Note: the PDK is modified. The flow below ran on IHP SG13G2 with a modified .lib file, in which the cells' delays, pin capacitances and power were randomly rescaled. The results are therefore not those of the original IHP SG13G2. The other PDK files (.lef, .gds, wire RC) are unchanged.

[src/rtl/seg_scan_driver_pkg.sv]
// Shared types and constants for the 3-digit seven-segment scan driver.
//   conv_state_t   : binary-to-BCD converter FSM states
//   SEG_TABLE      : segment patterns for digits 0..9 (seg[0]=a ... seg[6]=g)
//   SEG_BLANK      : all segments off
//   DIG_*          : one-hot digit enables
//   bcd_adjust()   : double-dabble correction (add 3 to every nibble >= 5)
package seg_scan_driver_pkg;

    typedef enum logic [1:0] {
        ST_IDLE  = 2'd0,
        ST_SHIFT = 2'd1,
        ST_DONE  = 2'd2
    } conv_state_t;

    localparam logic [6:0] SEG_TABLE [10] = '{
        7'h3F, 7'h06, 7'h5B, 7'h4F, 7'h66,
        7'h6D, 7'h7D, 7'h07, 7'h7F, 7'h6F
    };

    localparam logic [6:0] SEG_BLANK = 7'h00;

    localparam logic [2:0] DIG_ONES = 3'b001;
    localparam logic [2:0] DIG_TENS = 3'b010;
    localparam logic [2:0] DIG_HUNS = 3'b100;
    localparam logic [2:0] DIG_NONE = 3'b000;

    function automatic logic [11:0] bcd_adjust(input logic [11:0] acc);
        logic [11:0] res;
        res = acc;
        for (int i = 0; i < 3; i++) begin
            if (acc[4*i +: 4] >= 4'd5) begin
                res[4*i +: 4] = acc[4*i +: 4] + 4'd3;
            end
        end
        return res;
    endfunction

endpackage

[src/rtl/seg_scan_driver_digit_to_seg.sv]
// BCD digit to seven-segment decode (combinational).
//   digit : 4-bit BCD digit; codes above 9 decode to all segments off
//   seg   : active-high segments, seg[0]=a ... seg[6]=g
module digit_to_seg
    import seg_scan_driver_pkg::*;
(
    input  logic [3:0] digit,
    output logic [6:0] seg
);

    always_comb begin
        seg = SEG_BLANK;
        if (digit <= 4'd9) begin
            seg = SEG_TABLE[digit];
        end
    end

endmodule

[src/rtl/seg_scan_driver.sv]
// Three-digit multiplexed seven-segment driver with a built-in
// shift-and-add-3 binary-to-BCD converter.
//   clk, rst_n : clock, asynchronous active-low reset
//   value      : 8-bit binary number to display
//   hold       : 1 = keep the displayed number frozen
//   seg        : registered segment drive (active-high)
//   dig_en     : registered one-hot digit enable ([0]=ones)
//   bcd        : displayed number, {hundreds,tens,ones}
//   busy       : 1 while a conversion is in progress
//
// Converter states:
//   state    | meaning
//   ST_IDLE  | sample value, clear accumulator and iteration count
//   ST_SHIFT | one add-3/shift iteration per cycle, 8 iterations
//   ST_DONE  | load accumulator into bcd unless hold, back to idle
module seg_scan_driver
    import seg_scan_driver_pkg::*;
#(
    parameter int unsigned SCAN_DIV      = 1024,
    parameter int unsigned BLANK_LEADING = 1
) (
    input  logic        clk,
    input  logic        rst_n,
    input  logic [7:0]  value,
    input  logic        hold,
    output logic [6:0]  seg,
    output logic [2:0]  dig_en,
    output logic [11:0] bcd,
    output logic        busy
);

    localparam logic [15:0] PRE_TC = 16'(SCAN_DIV - 1);

    conv_state_t state_q;
    logic [7:0]  shift_q;
    logic [11:0] acc_q;
    logic [2:0]  iter_q;
    logic [11:0] acc_adj;

    assign acc_adj = bcd_adjust(acc_q);

    always_ff @(posedge clk or negedge rst_n) begin
        if (!rst_n) begin
            state_q <= ST_IDLE;
            shift_q <= '0;
            acc_q   <= '0;
            iter_q  <= '0;
            bcd     <= '0;
            busy    <= 1'b0;
        end else begin
            case (state_q)
                ST_IDLE: begin
                    shift_q <= value;
                    acc_q   <= '0;
                    iter_q  <= '0;
                    busy    <= 1'b1;
                    state_q <= ST_SHIFT;
                end
                ST_SHIFT: begin
                    // {acc,shift} <<= 1 after correcting the accumulator
                    acc_q   <= {acc_adj[10:0], shift_q[7]};
                    shift_q <= {shift_q[6:0], 1'b0};
                    iter_q  <= iter_q + 3'd1;
                    if (iter_q == 3'd7) begin
                        state_q <= ST_DONE;
                    end
                end
                ST_DONE: begin
                    if (!hold) begin
                        bcd <= acc_q;
                    end
                    busy    <= 1'b0;
                    state_q <= ST_IDLE;
                end
                default: begin
                    busy    <= 1'b0;
                    state_q <= ST_IDLE;
                end
            endcase
        end
    end

    logic [15:0] pre_q;
    logic [1:0]  idx_q;

    always_ff @(posedge clk or negedge rst_n) begin
        if (!rst_n) begin
            pre_q <= '0;
            idx_q <= '0;
        end else if (pre_q == PRE_TC) begin
            pre_q <= '0;
            idx_q <= (idx_q == 2'd2) ? 2'd0 : idx_q + 2'd1;
        end else begin
            pre_q <= pre_q + 16'd1;
        end
    end

    logic [3:0] nib;
    logic       blank;
    logic [2:0] en_nxt;
    logic [6:0] dec_seg;

    always_comb begin
        nib    = 4'd0;
        blank  = 1'b1;
        en_nxt = DIG_NONE;
        case (idx_q)
            2'd0: begin
                nib    = bcd[3:0];
                blank  = 1'b0;
                en_nxt = DIG_ONES;
            end
            2'd1: begin
                nib    = bcd[7:4];
                blank  = (BLANK_LEADING != 0) && (bcd[11:8] == 4'd0) && (bcd[7:4] == 4'd0);
                en_nxt = DIG_TENS;
            end
            2'd2: begin
                nib    = bcd[11:8];
                blank  = (BLANK_LEADING != 0) && (bcd[11:8] == 4'd0);
                en_nxt = DIG_HUNS;
            end
            default: begin
                nib    = 4'd0;
                blank  = 1'b1;
                en_nxt = DIG_NONE;
            end
        endcase
    end

    digit_to_seg u_dec (
        .digit (nib),
        .seg   (dec_seg)
    );

    // seg and dig_en share one register stage so they always switch together
    always_ff @(posedge clk or negedge rst_n) begin
        if (!rst_n) begin
            seg    <= SEG_BLANK;
            dig_en <= DIG_NONE;
        end else begin
            seg    <= blank ? SEG_BLANK : dec_seg;
            dig_en <= en_nxt;
        end
    end

endmodule

[config.mk]
export PLATFORM = ihp-sg13g2
export DESIGN_NAME = seg_scan_driver
export DESIGN_NICKNAME = d
export VERILOG_FILES = /design/src/rtl/seg_scan_driver_pkg.sv /design/src/rtl/seg_scan_driver_digit_to_seg.sv /design/src/rtl/seg_scan_driver.sv
export SDC_FILE = /design/constraint.sdc
export NUM_CORES = 1
export LEC_CHECK = 0
export ABC_AREA = 1
export BUFFER_PORTS_ARGS = -buffer_cell sg13g2_buf_2
export CORE_MARGIN = 20
export CORE_UTILIZATION = 61
export CTS_CLUSTER_SIZE = 5
export DETAILED_ROUTE_END_ITERATION = 10
export GPL_TIMING_DRIVEN = 0
export LIB_FILES = /design/modified/sg13g2_stdcell_typ_1p20V_25C.lib
export PLACE_DENSITY_LB_ADDON = 0.3
export SLEW_MARGIN = 10
export SYNTH_ARGS = -nofsm -noshare
export SYNTH_HDL_FRONTEND = slang
export SYNTH_SLANG_ARGS = --single-unit
[constraint.sdc]
create_clock -name clk -period 5.1 [get_ports clk]
set_input_delay 0.51 -clock clk [delete_from_list [all_inputs] [get_ports clk]]
set_output_delay 0.51 -clock clk [all_outputs]
set_load 0.02 [all_outputs]
[ihp-sg13g2_excerpts/config.mk]
# From ihp-sg13g2/config.mk (excerpt)
# A value set with ?= is a default, which the design's own settings replace.
export DONT_USE_CELLS += \
sg13g2_lgcp_1 \
sg13g2_sighold \
sg13g2_slgcp_1 \
sg13g2_dfrbp_2
export IO_PLACER_V ?= Metal2
export IO_PLACER_H ?= Metal3
export MIN_ROUTING_LAYER    ?= Metal2
export MAX_ROUTING_LAYER    ?= Metal5
[ihp-sg13g2_excerpts/tech.lef]
# From ihp-sg13g2/lef/sg13g2_tech.lef (excerpt)
LAYER Metal2
  TYPE ROUTING ;
  DIRECTION VERTICAL ;
  PITCH 0.48 ;
  WIDTH 0.20 ;
END Metal2
LAYER Metal3
  TYPE ROUTING ;
  DIRECTION HORIZONTAL ;
  PITCH 0.42 ;
  WIDTH 0.20 ;
END Metal3
LAYER Metal4
  TYPE ROUTING ;
  DIRECTION VERTICAL ;
  PITCH 0.48 ;
  WIDTH 0.20 ;
END Metal4
LAYER Metal5
  TYPE ROUTING ;
  DIRECTION HORIZONTAL ;
  PITCH 0.42 ;
  WIDTH 0.20 ;
END Metal5
# From ihp-sg13g2/lef/sg13g2_stdcell.lef (excerpt)
SITE CoreSite
  CLASS CORE ;
  SIZE 0.48 BY 3.78 ;
END CoreSite
[ihp-sg13g2_excerpts/setRC.tcl]
# From ihp-sg13g2/setRC.tcl (excerpt)
# Resistance in kohm and capacitance in pF, per um of wire. Final timing uses extracted values instead.
set_layer_rc -layer Metal2 -resistance 2.53519E-03 -capacitance 1.69121E-04
set_layer_rc -layer Metal3 -resistance 1.54329E-03 -capacitance 1.82832E-04
set_layer_rc -layer Metal4 -resistance 6.31424E-04 -capacitance 1.66454E-04
set_layer_rc -layer Metal5 -resistance 6.84051E-04 -capacitance 8.57431E-05
set_wire_rc -signal -resistance 2.07259E-03 -capacitance 1.73072E-04
set_wire_rc -clock -resistance 2.48603E-03 -capacitance 1.44812E-04
[ihp-sg13g2_excerpts/modified/cells.lib]
/* Modified .lib (not the original IHP SG13G2 values) */
/* Excerpt of the modified library that the flow read. Cells: for some kinds of gate, the type with
   the most instances after synthesis of the first run. Some cells of the worst setup path after
   synthesis of the first run are included. Some of that path's arcs have their delay table, with
   only the index points near the path's slews and loads. The other tables are samples, cut to their
   first index points. Everything else is left out. */
/* /design/modified/sg13g2_stdcell_typ_1p20V_25C.lib (modified) */
library (sg13g2_stdcell_typ_1p20V_25C) {
  delay_model : table_lookup;
  capacitive_load_unit (1,pf);
  leakage_power_unit : "1pW";
  time_unit : "1ns";
  voltage_unit : "1V";
  nom_voltage : 1.2;
  power_lut_template (POWER_7x7ds1) {
    variable_1 : input_transition_time;
    variable_2 : total_output_net_capacitance;
  }
  lu_table_template (TIMING_DELAY_7x7ds1) {
    variable_1 : input_net_transition;
    variable_2 : total_output_net_capacitance;
  }
  power_lut_template (passive_POWER_7x1ds1) {
    variable_1 : input_transition_time;
  }
  cell (sg13g2_a21oi_1) {
    area : 9.072;
    cell_leakage_power : 74.41;
    pin (Y) {
      direction : "output";
      function : "!((A1*A2)+B1)";
      timing () {
        related_pin : "A1";
        timing_sense : negative_unate;
        timing_type : combinational;
        cell_rise (TIMING_DELAY_7x7ds1) {
          index_1 ("0.0186, 0.0966, 0.174");
          index_2 ("0.001, 0.0234");
          values ( \
            "0.0492557, 0.187638", \
            "0.0762802, 0.22172", \
            "0.0910734, 0.250375" \
          );
        }
      }
    }
    pin (A1) {
      direction : "input";
      capacitance : 0.00418935;
    }
    pin (A2) {
      direction : "input";
      capacitance : 0.00423879;
    }
    pin (B1) {
      direction : "input";
      capacitance : 0.00400082;
    }
  }
  cell (sg13g2_buf_1) {
    area : 7.2576;
    cell_leakage_power : 57.3648;
    pin (X) {
      direction : "output";
      function : "A";
      timing () {
        related_pin : "A";
        timing_sense : positive_unate;
        timing_type : combinational;
        cell_rise (TIMING_DELAY_7x7ds1) {
          index_1 ("0.0186, 0.0966");
          index_2 ("0.001, 0.0234");
          values ( \
            "0.0656052, 0.152216", \
            "0.109526, 0.196981" \
          );
        }
      }
    }
    pin (A) {
      direction : "input";
      capacitance : 0.00323665;
    }
  }
  cell (sg13g2_dfrbpq_1) {
    area : 48.9888;
    cell_leakage_power : 229.732;
    pin (Q) {
      direction : "output";
      function : "IQ";
      timing () {
        related_pin : "CLK";
        timing_sense : non_unate;
        timing_type : rising_edge;
        cell_rise (TIMING_DELAY_7x7ds1) {
          index_1 ("0.0186, 0.0966");
          index_2 ("0.001, 0.0234");
          values ( \
            "0.179759, 0.254789", \
            "0.222965, 0.298657" \
          );
        }
      }
    }
    pin (CLK) {
      direction : "input";
      capacitance : 0.00276968;
      internal_power () {
        rise_power (passive_POWER_7x1ds1) {
          index_1 ("0.0186, 0.0966");
          values ( \
            "0.0148027, 0.0142851" \
          );
        }
      }
    }
    pin (D) {
      direction : "input";
      capacitance : 0.00141962;
    }
    pin (RESET_B) {
      direction : "input";
      capacitance : 0.00508666;
    }
    ff (IQ,IQN) {
      clear : "RESET_B'";
      clocked_on : "CLK";
      next_state : "D";
    }
  }
  cell (sg13g2_inv_1) {
    area : 5.4432;
    cell_leakage_power : 54.8128;
    pin (Y) {
      direction : "output";
      function : "!(A)";
    }
    pin (A) {
      direction : "input";
      capacitance : 0.0030395;
    }
  }
  cell (sg13g2_inv_2) {
    area : 7.2576;
    pin (Y) {
      direction : "output";
      function : "!(A)";
      timing () {
        related_pin : "A";
        timing_sense : negative_unate;
        timing_type : combinational;
        cell_rise (TIMING_DELAY_7x7ds1) {
          index_1 ("0.0966, 0.174, 0.3294");
          index_2 ("0.001, 0.0468");
          values ( \
            "0.0370299, 0.139388", \
            "0.0454592, 0.176116", \
            "0.0555217, 0.233296" \
          );
        }
      }
    }
    pin (A) {
      direction : "input";
      capacitance : 0.00601537;
    }
  }
  cell (sg13g2_mux2_1) {
    area : 18.144;
    cell_leakage_power : 214.315;
    pin (X) {
      direction : "output";
      function : "(!S*A0)+(S*A1)";
      timing () {
        related_pin : "A0";
        timing_sense : positive_unate;
        timing_type : combinational;
        cell_rise (TIMING_DELAY_7x7ds1) {
          index_1 ("0.0186, 0.0966");
          index_2 ("0.001, 0.0234, 0.039");
          values ( \
            "0.0832059, 0.157582, 0.204333", \
            "0.120608, 0.195335, 0.242187" \
          );
        }
      }
    }
    pin (A0) {
      direction : "input";
      capacitance : 0.00350349;
    }
    pin (A1) {
      direction : "input";
      capacitance : 0.00363461;
    }
    pin (S) {
      direction : "input";
      capacitance : 0.00636339;
    }
  }
  cell (sg13g2_nand2_1) {
    area : 7.2576;
    cell_leakage_power : 58.4968;
    pin (Y) {
      direction : "output";
      function : "!(A*B)";
      internal_power () {
        related_pin : "B";
        rise_power (POWER_7x7ds1) {
          index_1 ("0.0186, 0.0966, 0.174");
          index_2 ("0.001, 0.0234");
          values ( \
            "0.00180306, 0.00193944", \
            "0.00166205, 0.00181361", \
            "0.00176959, 0.00175661" \
          );
        }
      }
    }
    pin (A) {
      direction : "input";
      capacitance : 0.00352083;
    }
    pin (B) {
      direction : "input";
      capacitance : 0.00363331;
    }
  }
  cell (sg13g2_nand3_1) {
    area : 9.072;
    pin (Y) {
      direction : "output";
      function : "!(A*B*C)";
      timing () {
        related_pin : "A";
        timing_sense : negative_unate;
        timing_type : combinational;
        cell_fall (TIMING_DELAY_7x7ds1) {
          index_1 ("0.0186, 0.0966, 0.174");
          index_2 ("0.001, 0.0234");
          values ( \
            "0.0535941, 0.219896", \
            "0.0846931, 0.264839", \
            "0.104473, 0.307841" \
          );
        }
      }
    }
    pin (A) {
      direction : "input";
      capacitance : 0.00351332;
    }
    pin (B) {
      direction : "input";
      capacitance : 0.00367158;
    }
    pin (C) {
      direction : "input";
      capacitance : 0.00363459;
    }
  }
  cell (sg13g2_nor2_1) {
    area : 7.2576;
    cell_leakage_power : 77.9481;
    pin (Y) {
      direction : "output";
      function : "!(A+B)";
    }
    pin (A) {
      direction : "input";
      capacitance : 0.00434817;
    }
    pin (B) {
      direction : "input";
      capacitance : 0.00417426;
    }
  }
  cell (sg13g2_nor2b_2) {
    area : 12.7008;
    pin (Y) {
      direction : "output";
      function : "!(A+!B_N)";
      timing () {
        related_pin : "A";
        timing_sense : negative_unate;
        timing_type : combinational;
        cell_rise (TIMING_DELAY_7x7ds1) {
          index_1 ("0.174, 0.3294, 0.6408");
          index_2 ("0.001, 0.0468, 0.078");
          values ( \
            "0.0931718, 0.356091, 0.49441", \
            "0.114989, 0.443433, 0.596198", \
            "0.143119, 0.575263, 0.763991" \
          );
        }
      }
    }
    pin (A) {
      direction : "input";
      capacitance : 0.00811046;
    }
    pin (B_N) {
      direction : "input";
      capacitance : 0.00383307;
    }
  }
  cell (sg13g2_o21ai_1) {
    area : 9.072;
    cell_leakage_power : 62.0536;
    pin (Y) {
      direction : "output";
      function : "!((A1+A2)*B1)";
      timing () {
        related_pin : "A1";
        timing_sense : negative_unate;
        timing_type : combinational;
        cell_rise (TIMING_DELAY_7x7ds1) {
          index_1 ("0.0186, 0.0966, 0.174");
          index_2 ("0.001, 0.0234");
          values ( \
            "0.0989254, 0.330968", \
            "0.141115, 0.378927", \
            "0.168548, 0.419972" \
          );
        }
      }
      internal_power () {
        related_pin : "B1";
        rise_power (POWER_7x7ds1) {
          index_1 ("0.0186, 0.0966");
          index_2 ("0.001, 0.0234");
          values ( \
            "0.00165709, 0.00215961", \
            "0.00150703, 0.00192866" \
          );
        }
      }
    }
    pin (A1) {
      direction : "input";
      capacitance : 0.00374242;
    }
    pin (A2) {
      direction : "input";
      capacitance : 0.00370807;
    }
    pin (B1) {
      direction : "input";
      capacitance : 0.00356269;
    }
  }
  cell (sg13g2_or3_1) {
    area : 12.7008;
    cell_leakage_power : 96.3192;
    pin (X) {
      direction : "output";
      function : "(A+B+C)";
      timing () {
        related_pin : "A";
        timing_sense : positive_unate;
        timing_type : combinational;
        cell_rise (TIMING_DELAY_7x7ds1) {
          index_1 ("0.0186, 0.0966, 0.174");
          index_2 ("0.001, 0.0234, 0.039");
          values ( \
            "0.0768221, 0.157314, 0.209329", \
            "0.125476, 0.206438, 0.258405", \
            "0.158554, 0.240816, 0.292738" \
          );
        }
      }
    }
    pin (A) {
      direction : "input";
      capacitance : 0.0033725;
    }
    pin (B) {
      direction : "input";
      capacitance : 0.00328592;
    }
    pin (C) {
      direction : "input";
      capacitance : 0.003124;
    }
  }
  cell (sg13g2_xnor2_1) {
    area : 14.5152;
    cell_leakage_power : 91.5405;
    pin (Y) {
      direction : "output";
      function : "!(A^B)";
      timing () {
        related_pin : "A";
        timing_sense : non_unate;
        timing_type : combinational;
        cell_rise (TIMING_DELAY_7x7ds1) {
          index_1 ("0.0186, 0.0966, 0.174");
          index_2 ("0.001, 0.0234, 0.039");
          values ( \
            "0.0745227, 0.255389, 0.378595", \
            "0.112255, 0.299459, 0.423164", \
            "0.135695, 0.337523, 0.462297" \
          );
        }
      }
    }
    pin (A) {
      direction : "input";
      capacitance : 0.00697102;
    }
    pin (B) {
      direction : "input";
      capacitance : 0.0063095;
    }
  }
}
(results with the modified .lib)
======== After elaboration in Yosys (flattened, before gate mapping) ========
Memory sizes are Yosys's and may differ from the RTL's.
Index checks and enable logic that the tools add are counted.
operators by class
  reductions and logical operators ........ 7
  muxes and demuxes ....................... 18
  bitwise gates (word level) .............. 2
  $add $sub $neg .......................... 6
  equality and inequality tests ........... 7
  order comparisons ....................... 5
operators with widths
  cell                                                                                  count
  7-bit two-way mux                                                                     4
  12-bit one-hot mux with 2 select lines                                                1
  16-bit by 1-bit adder with 16-bit output (second input constant)                      1
  16-bit by 10-bit equality test with 1-bit output (second input constant)              1
  16-bit two-way mux                                                                    1
  8-bit one-hot mux with 2 select lines                                                 1
  4-bit by 3-bit greater-or-equal comparator with 1-bit output (second input constant)  3
  4-bit one-hot mux with 3 select lines                                                 1
  3-bit one-hot mux with 3 select lines                                                 1
  4-bit by 2-bit adder with 4-bit output (second input constant)                        2
  4-bit logical NOT                                                                     2
  4-bit two-way mux                                                                     2
  3-bit one-hot mux with 2 select lines                                                 1
  5-bit greater-or-equal comparator (second input constant)                             1
  4-bit inverter with 5-bit output                                                      1
  2-bit by 1-bit equality test with 1-bit output (second input constant)                2
  2-bit equality test (second input constant)                                           2
  4-bit less-or-equal comparator (second input constant)                                1
  2-bit logical NOT                                                                     2
  2-bit two-way mux                                                                     2
  2-bit one-hot mux with 2 select lines                                                 1
  3-bit by 1-bit adder with 3-bit output (second input constant)                        1
  3-bit by 2-bit adder with 3-bit output (second input constant)                        1
  3-bit equality test (second input constant)                                           1
  other kinds (9)                                                                       9
storage, ports and cells
  output and inout bits ................... 23
  flip-flop bits (word level) ............. 66
  memories kept ........................... 1
  word-level logic and storage cells ...... 56
  ROM bits ................................ 112
  bits of input ports ..................... 11
memories
  name              depth  bits a word  rd ports  clocked after Yosys merged registers in  write ports  RTL line                            RTL
  (name not given)  16     7            1         0                                        0            seg_scan_driver_digit_to_seg.sv:14  seg = SEG_TABLE[digit];

======== Longest topological paths before layout ========
Gate-level depths: netlist of the first run.
  depth in word-level cells ............... 8
  gate-level depth with buffers ........... 11
  depth with buffers taken out ............ 11

======== Cells and area by module ========
From an unflattened synthesis of the first run, not the netlist that was laid out.
second synthesis, totals
  cell total of the unflattened synthesis .. 313
  area, all modules ....................... 5326.9 sq um
by module, submodules not included
  module           sequential area each (sq um)  instances  cells each  area each (sq um)
  seg_scan_driver  3233.3                        1          289         5096.5
  digit_to_seg     0.0                           1          24          230.4

======== Least setup slack after synthesis of the first run ========
Ideal clock, no wire load.
  path kind ............................... reg2reg
  from .................................... register pre_q[0]
  to ...................................... register pre_q[15]
  required time ........................... 4.958 ns
  path buffers ............................ 0
  slack ................................... 3.168 ns
  setup time .............................. 0.142 ns
  stages on the path, launching flop included .. 11
  data arrival time ....................... 1.790 ns
  clock period less this slack ............ 1.932 ns
  path through ............................ dfrbpq_1 nand3_1 inv_2 nand4_1 inv_1 nand4_1 inv_1 nand4_1 nor2b_2 nand4_1 nand2_1
between the ends
  cells in the longest elaborated chain, start to end .. 2
  elaborated cells on any way between the ends .. 3
  those cells by class .................... add/sub (1); eq/ne (1); mux (1)
RTL lines
  item                                                                                                                 RTL line                                      RTL
  from (decl)                                                                                                          seg_scan_driver.sv:83                         logic [15:0] pre_q;
  from (signal assigned)                                                                                               seg_scan_driver.sv:94                         pre_q <= pre_q + 16'd1;
  16-bit by 1-bit adder with 16-bit output / 16-bit by 10-bit equality test with 1-bit output (equally long branches)  seg_scan_driver.sv:94, seg_scan_driver.sv:90
  16-bit two-way mux *                                                                                                 seg_scan_driver.sv:90                         end else if (pre_q == PRE_TC) begin
Every way passes the cells marked *; elsewhere a longest branch is shown, timed or not.
A chain may end at the register's enable or synchronous reset.

======== Final worst setup path of the first run ========
Ends and elaborated chain as after synthesis.

======== Use of the excerpt's cells after synthesis of the first run ========
instances and area
  cell type        count  area (sq um)
  nand2_1          69     500.8
  dfrbpq_1         66     3233.3
  inv_1            43     234.1
  o21ai_1          34     308.4
  nor2_1           19     137.9
  nand3_1          18     163.3
  a21oi_1          16     145.2
  xnor2_1          7      101.6
  buf_1            6      43.5
  mux2_1           1      18.1
  nor2b_2          1      12.7
  or3_1            1      12.7
  inv_2            1      7.3
  other types (9)  29     322.7
  all cells        311    5241.6

======== Worst setup path after synthesis of the first run, arc by arc ========
Ideal clock, no wire load.
start of the path
  path kind ............................... reg2reg
  launch clock arrival .................... 0.0000 ns
arc by arc
  cell type  arc     transitions  slew at the input (ns)  load capacitance (pF)  arc delay (ns)  output arrival (ns)
  dfrbpq_1   CLK->Q  rise->rise   0.0000                  0.0180                 0.2263          0.2263
  nand3_1    A->Y    rise->fall   0.0948                  0.0163                 0.2065          0.4328
  inv_2      A->Y    fall->rise   0.1962                  0.0078                 0.0674          0.5002
  nand4_1    A->Y    rise->fall   0.0569                  0.0133                 0.2081          0.7083
  inv_1      A->Y    fall->rise   0.2224                  0.0078                 0.1000          0.8084
  nand4_1    A->Y    rise->fall   0.0824                  0.0133                 0.2201          1.0285
  inv_1      A->Y    fall->rise   0.2243                  0.0078                 0.1004          1.1289
  nand4_1    A->Y    rise->fall   0.0827                  0.0172                 0.2586          1.3875
  nor2b_2    A->Y    fall->rise   0.2708                  0.0140                 0.1932          1.5807
  nand4_1    A->Y    rise->fall   0.1694                  0.0035                 0.1497          1.7303
  nand2_1    A->Y    fall->rise   0.1211                  0.0014                 0.0594          1.7898
end of the path
  data arrival time ....................... 1.7898 ns
  required time ........................... 4.9576 ns
  slack ................................... 3.1678 ns

(results with the modified .lib)
==> results of run 1 <==
-- synth_stat cells --
cell / count / area (um2)
xnor2_1: 7 / 102
a21o_1: 4 / 50.8
or3_1: 1 / 12.7
dfrbpq_1: 66 / 3230
o21ai_1: 34 / 308
mux2_1: 1 / 18.1
nand3_1: 18 / 163
a22oi_1: 6 / 65.1
nand2_1: 69 / 501
nand3b_1: 1 / 12.7
nor4_1: 2 / 21.8
nand2b_1: 2 / 18.1
xor2_1: 3 / 43.5
a21oi_1: 16 / 145
nand4_1: 6 / 65.3
inv_2: 1 / 7.26
buf_1: 6 / 43.5
nor2b_1: 4 / 36.3
nor2b_2: 1 / 12.7
nor2_1: 19 / 138
inv_1: 43 / 234
nor3_1: 1 / 9.07
-- power by group through the flow --
| stage | registers (mW) | clock network (mW) | logic, mW |
|---|---|---|---|
| 2_1_floorplan | 1.08 | 0 | 0.0709 |
| 3_3_place_gp | 1.06 | 0 | 0.142 |
| 6_report | 1.05 | 0.401 | 0.149 |
| 5_1_grt | 1.05 | 0.429 | 0.165 |
| 4_1_cts | 1.05 | 0.410 | 0.151 |
| 3_5_place_dp | 1.06 | 0 | 0.150 |
-- kinds of logic (layout without fill, tap and decap cells) --
kind of cell,count (synthesis),in the layout
DFF,66,66
xor gates and xnor gates,10,10
and+or+nand+nor,124,124
AOI/OAI and AO/OA,60,60
muxes,1,1
buffers and inverters,50,131
-- area by class of cell --
type | count | area share [%]
Buffer | 6 | 0.710
Clock buffer | 17 | 6.39
Clock inverter | 14 | 1.24
Inverter | 44 | 3.93
Multi-Input combinational cell | 195 | 28.1
Sequential cell | 66 | 52.7
Timing Repair Buffer | 50 | 6.89
-- registers in the layout (all words and copies together), names as in the netlist, 2 cells and up --
register / flops
shift_q: 8
bcd: 12
dig_en: 3
iter_q: 3
state_q: 2
seg: 7
idx_q: 2
pre_q: 16
acc_q: 12
-- cells in the final DEF (no fill, tap or decap), types with 2 or more instances in the layout --
| cell | netlist | final |
|---|---|---|
| xnor2_1 | 7 | 7 |
| dfrbpq_1 | 66 | 66 |
| nor4_1 | 2 | 2 |
| nor2b_1 | 4 | 4 |
| nand3_1 | 18 | 18 |
| nand2_1 | 69 | 69 |
| a21oi_1 | 16 | 16 |
| nand4_1 | 6 | 6 |
| nor2_1 | 19 | 19 |
| nand2b_1 | 2 | 2 |
| buf_8 | 0 | 16 |
| inv_1 | 43 | 57 |
| o21ai_1 | 34 | 34 |
| a22oi_1 | 6 | 6 |
| a21o_1 | 4 | 4 |
| buf_1 | 6 | 23 |
| buf_2 | 0 | 33 |
| xor2_1 | 3 | 3 |
-- layer usage --
layer | part of all wire (%) | vias to the layer above | GRT usage [%]
Metal1 | - | 1217 | -
Metal2 | 55 | 1035 | 18.4
Metal3 | 42 | 63 | 10.6
Metal4 | 3.5 | 0 | 0.134
Metal5 | 0 | - | 0
-- worst max-delay path by stage --
stage                            to
after floorplan           pre_q[15]
after CTS                 pre_q[15]
after global routing      pre_q[14]
after global placement    pre_q[15]
final                     pre_q[15]
after detailed placement  pre_q[15]
-- worst max-delay path: cells and delay by family (launching register included) --
kind | cells | cell delay, ns
and+or+nand+nor | 7 | 1.53
buffers and inverters | 3 | 0.32
DFF | 1 | 0.27
==> results.cfg, run 1 <==
[status]
outcome = finished with violations
violations = fanout limit

[place]
dp_cells = 361
postPlaceCellArea_mm2 = 0.00566
dp_slack_ns = 2.88
port_buffers = 33
gp_congestion = 0.496
dpl.hpwl_um = 6470

[cells_and_area]
final-seq-area_mm2 = 0.00323
n_antenna_cell = 0
layout.nets = 391
final_area_mm2 = 0.00613
finish.utilization_pct = 76.5
drive_above_1_share_pct = 13.3
stdcell_count = 392
multiInputGateArea_mm2 = 0.00172
synthToLayoutAreaGrowth_pct = 17.0
nFillCells = 338

[setup_path]
critPathCaptureType = register
crit_type = register to register
cpMostUsedCell = nand4_1
rr_worst_depth = 10
r2r_start = pre_q[0]
r2r_end = pre_q[15]
critPathSlowestCell = nand4_1
path_cells = nand3_1 > inv_2 > nand4_1 > inv_1 > nand4_1 > inv_1 > nand4_1 > nor2b_2 > nand4_1 > nand2_1
slowest_delay_ns = 0.29
startpoint_type = register
worstPathRequired_ns = 5.50
cp_max_fo = 4
startpoint = pre_q[0]
cp.arrival_ns = 2.65
r2r_slack_ns = 2.85

[pwr]
internal-power_mw = 1.31
finalPower_mw = 1.60
swShare_pct = 18.0
seq_power_share_pct = 65.6
power_switching_mw = 0.289
leakage_nw = 83.8
clock_power_share_pct = 25.1
combinationalPowerShare_pct = 9.3
peakVddDrop_mv = 1.99
powerDensity_mw_per_mm2 = 261

[clocking]
cts_sinks = 66
htreeDepth = 4
clkTransAtPathRegs_ns = 0.05
hold_buffers = 0
clock_tree.root_cell = buf_4
postCtsSetupRepairBufs = 0
cts_buffers = 17
cts_resized = 0
clk_path_buf_depth = 2
cts_tree = built
clkLatencyLatePin_ns = 0.53

[yosys]
ys_seq_area_share_pct = 61.7
synthCells = 311
synth_seq_cells = 66
synth_comb_area_leader = simple AND/OR/NAND/NOR gates
yosys_warnings = 1
synth_xor_area_share_pct = 2.77
netlist_area_mm2 = 0.00524
yosys.area_share.simple_pct = 18.9
syn-num-nets = 322
muxShareOfSynthArea_pct = 0.346
yosysUniqueCellTypes = 22
syn_avg_cell_area_um2 = 16.9
synth_compound_area_share_pct = 10.9

[timing]
fmax_mhz = 444
worstMarginPinSlew_ns = 0.335
fin_setup_tns_ns = 0
drv_slew = 0
fin_crit_ns = 2.25
setup_viol = 0
slew_headroom_pct = 86.6
drv_fanout = 1
layout_setup_ws_ns = 2.85
holdWs_ns = 0.209
finalHoldViolCount = 0
period_share_pct = 44.2
rsz0062_at_grt = no
finClkSkew_ns = 0.00334

[grt]
grt_usage_pct = 7.02
grt-ovfl-total = 0
antenna_found_initial = 0
grt_pass1_wl_um = 13700
grt_pass1_vias = 2228
grt_max_degree = 17

[hold_path]
hold_end = shift_q[0]
hold_path.startpoint = value[0]
min_path_cells = 3
min_path_type = primary input to register

[route]
avgViaCountPerCell = 5.91
ant_nets = 0
metal2_length_um = 4650
routed_wl_um = 8490
first_pass_iters = 4
wl_per_cell_um = 21.7
metal4_wirelength_um = 300
vias = 2315
dr_wl_metal3_um = 3550
drt-initial-drc-count = 93
drc = 0

[floorplan]
core_mm2 = 0.00801
die_y_um = 133
die_w_um = 133
row_count = 23
start_util_pct = 65.4
io_pins = 34
die-area_mm2 = 0.0176
tap_cells = 0

[flow_run]
maxCapViolCount = 0
Note: power is estimated with default switching activity, not from simulation.
==> run 2, diff against run 1 <==
ABC_AREA = 0   (was 1)
CORE_UTILIZATION = 52   (was 61)
clock period = 1.95 ns   (was 5.1 ns; I/O delays follow)
(results with the modified .lib)
==> run 2 against run 1 <==
Effect of this change: the run still ends with fanout limit unresolved; area after synthesis rose by 3.9%; synthesized cell count fell by 8.0%; combinational power grew to 2.7 times the previous value; clock-buffer cell count is the same; clock skew up 0.0019 ns; critical endpoint is now seg[3]; critical path depth shrank 2; highest routed layer is now Metal5; worst setup slack worse by 2.7 ns; global-route usage shrank 0.59 points; first-iteration DRC count grew 89%; hold slack worse by 0.013 ns.
==> results.cfg, run 2 <==
[place]
port_buffers = 33
dpl.hpwl_um = 6500
gp_congestion = 0.483

[timing]
drv_slew = 0
holdWs_ns = 0.196
finClkSkew_ns = 0.00523
period_share_pct = 94.9
worstMarginPinSlew_ns = 0.585
setup_viol = 0
drv_fanout = 1
slew_headroom_pct = 76.7
rsz0062_at_grt = yes
fin_setup_tns_ns = 0
fin_crit_ns = 1.85
finalHoldViolCount = 0
fmax_mhz = 540

[route]
drt-initial-drc-count = 176
drc = 0
avgViaCountPerCell = 6.03
first_pass_iters = 4
routed_wl_um = 9110
vias = 2327
ant_nets = 0
wl_per_cell_um = 23.6

[yosys]
yosys_warnings = 1
synth-main-ff-cell = dfrbpq_1
synth_seq_cells = 66
synth.most_common_cell = dfrbpq_1
ys_seq_area_share_pct = 59.4
synth_common_cells = 66 x dfrbpq_1, 33 x o21ai_1, 30 x nand2_1, 19 x mux2_1
yosysUniqueCellTypes = 29
syn_avg_cell_area_um2 = 19.0
synth_top_area_share_pct = 59.4
yosysTopAreaCell = dfrbpq_1
synthCells = 286
netlist_area_mm2 = 0.00545
synth_area_leaders = dfrbpq_1 59%, mux2_1 6.3%, o21ai_1 5.5%
syn-num-nets = 297

[cells_and_area]
reg_top3 = pre_q (16), acc_q (12), bcd (12)
regMostFlops = pre_q
layout_commonest_cell = dfrbpq_1
drive_above_1_share_pct = 17.9
mostFrequentLayoutCells = 66 x dfrbpq_1, 37 x buf_2, 33 x o21ai_1, 30 x nand2_1, 30 x inv_1
synthToLayoutAreaGrowth_pct = 21.1
nFillCells = 457
n_antenna_cell = 0
largest_reg_flops = 16
layout.nets = 385

[grt]
grt_pass1_wl_um = 14300
grt_usage_pct = 6.44
antenna_found_initial = 0
grt_pass1_vias = 2320
grt-ovfl-total = 0
grt_max_degree = 17

[status]
outcome = finished with violations
violations = fanout limit

[clocking]
htreeDepth = 4
clock_tree.root_cell = buf_4
cts_buffers = 17
clkLatencyLatePin_ns = 0.54
clk_path_buf_depth = 2
cts_sinks = 66
clkTransAtPathRegs_ns = 0.05
cts_tree = built

[setup_path]
cp_max_fo = 8
critPathSlowestCell = buf_4
critPathCaptureType = register
worstPathRequired_ns = 2.29
cp.arrival_ns = 2.19
slowest_delay_ns = 0.23
path_cells = buf_4 > buf_4 > mux2_1 > a22oi_1 > buf_4 > buf_4 > nor2_1 > nor4_1
timing.critical_path.buf_inv = 4
crit_type = register to register
path_delay_family = buffers and inverters
cpMostUsedCell = buf_4
startpoint_type = register

[floorplan]
tap_cells = 0
start_util_pct = 54.5
die-area_mm2 = 0.0203
io_pins = 34
core_mm2 = 0.0100
die_y_um = 142
die_w_um = 142
row_count = 26

[hold_path]
min_path_type = primary input to async pin

[pwr]
peakVddDrop_mv = 3.64
powerDensity_mw_per_mm2 = 637
finalPower_mw = 4.20
leakage_nw = 139

[flow_run]
maxCapViolCount = 0
==> run 2: cell count changes after synthesis, moves of 5 or more <==
| cell | delta |
|---|---|
| nand2_1 | -39 |
| mux2_1 | +18 |
| a22oi_1 | +9 |
| nor2_1 | -5 |
| nor3_1 | +5 |
| and2_1 | +10 |
| inv_1 | -27 |
| xnor2_1 | +5 |
| nand3_1 | -7 |
| buf_4 | +5 |
==> run 2: logic make-up (layout without fill, tap and decap cells) <==
group / count (synthesis) / after routing / share of synthesized area (%)
AND/OR/NAND/NOR: 90 / 90 / 14.3
flip-flops: 66 / 66 / 59.4
AO/OA/AOI/OAI: 65 / 65 / 11.4
buffers and inverters: 29 / 129 / 4.03
multiplexers: 19 / 19 / 6.33
XOR/XNOR: 17 / 17 / 4.53
==> run 2: area by class of cell <==
class                   instances  area [um2]  share of cell area, %
inverters                      17        94.3                   1.43
flip-flops and latches         66        3230                   49.0
plain buffers                  12         125                   1.90
clock inverters                14        76.2                   1.16
multi-input cells             191        2010                   30.4
repair buffers                 69         670                   10.1
clock buffers                  17         392                   5.94
==> run 2: where the power goes <==
| group | switching, mW | internal [mW] | total, mW |
|---|---|---|---|
| logic | 0.233 | 0.175 | 0.407 |
| clock network | 0.440 | 0.621 | 1.06 |
| registers | 0.0894 | 2.65 | 2.74 |
| total | 0.762 | 3.44 | 4.20 |
==> run 2: final timing paths <==
kind | from | to | slack [ns] | cells after the start
worst max register to register | idx_q[1] | seg[3] | 0.1 | 8
max in group asynchronous | rst_n | seg[1] | 1.02 | 4
worst min-delay path | rst_n | pre_q[7] | 0.20 | 2
worst min register to register | pre_q[7] | pre_q[7] | 0.35 | 1
min in group clk | pre_q[7] | pre_q[7] | 0.35 | 1
worst max-delay path | idx_q[1] | seg[3] | 0.1 | 8
==> run 2: metrics by stage <==
| stage | instances | setup WS, ns | cell area (um2) | util, % |
|---|---|---|---|---|
| floorplan | 286 | 0.262 | 5450 | - |
| global placement | 319 | 0.0745 | 5750 | 57.5 |
| detailed placement | 341 | -0.339 | 5910 | 59.1 |
| CTS | 381 | -0.0454 | 6540 | 65.4 |
| global route | 386 | -0.0296 | 6600 | 66.0 |
| finish | 386 | 0.0998 | 6600 | 66.0 |
==> run 2: routing by layer <==
metal	vias to the layer above	GRT usage, %	wire [um]
Metal1	1236	-	-
Metal4	3	0	208
Metal2	1053	17.3	5090
Metal5	-	0	20
Metal3	35	9.39	3790
==> run 2: what timing repair did <==
action,4_1_cts,5_1_grt
resized for setup,6,5
hold endpoints to repair,9,0
setup buffers,0,5
endpoints found under the setup margin,15,16
hold buffers,9,0
gates cloned,0,0
pin swaps,2,4
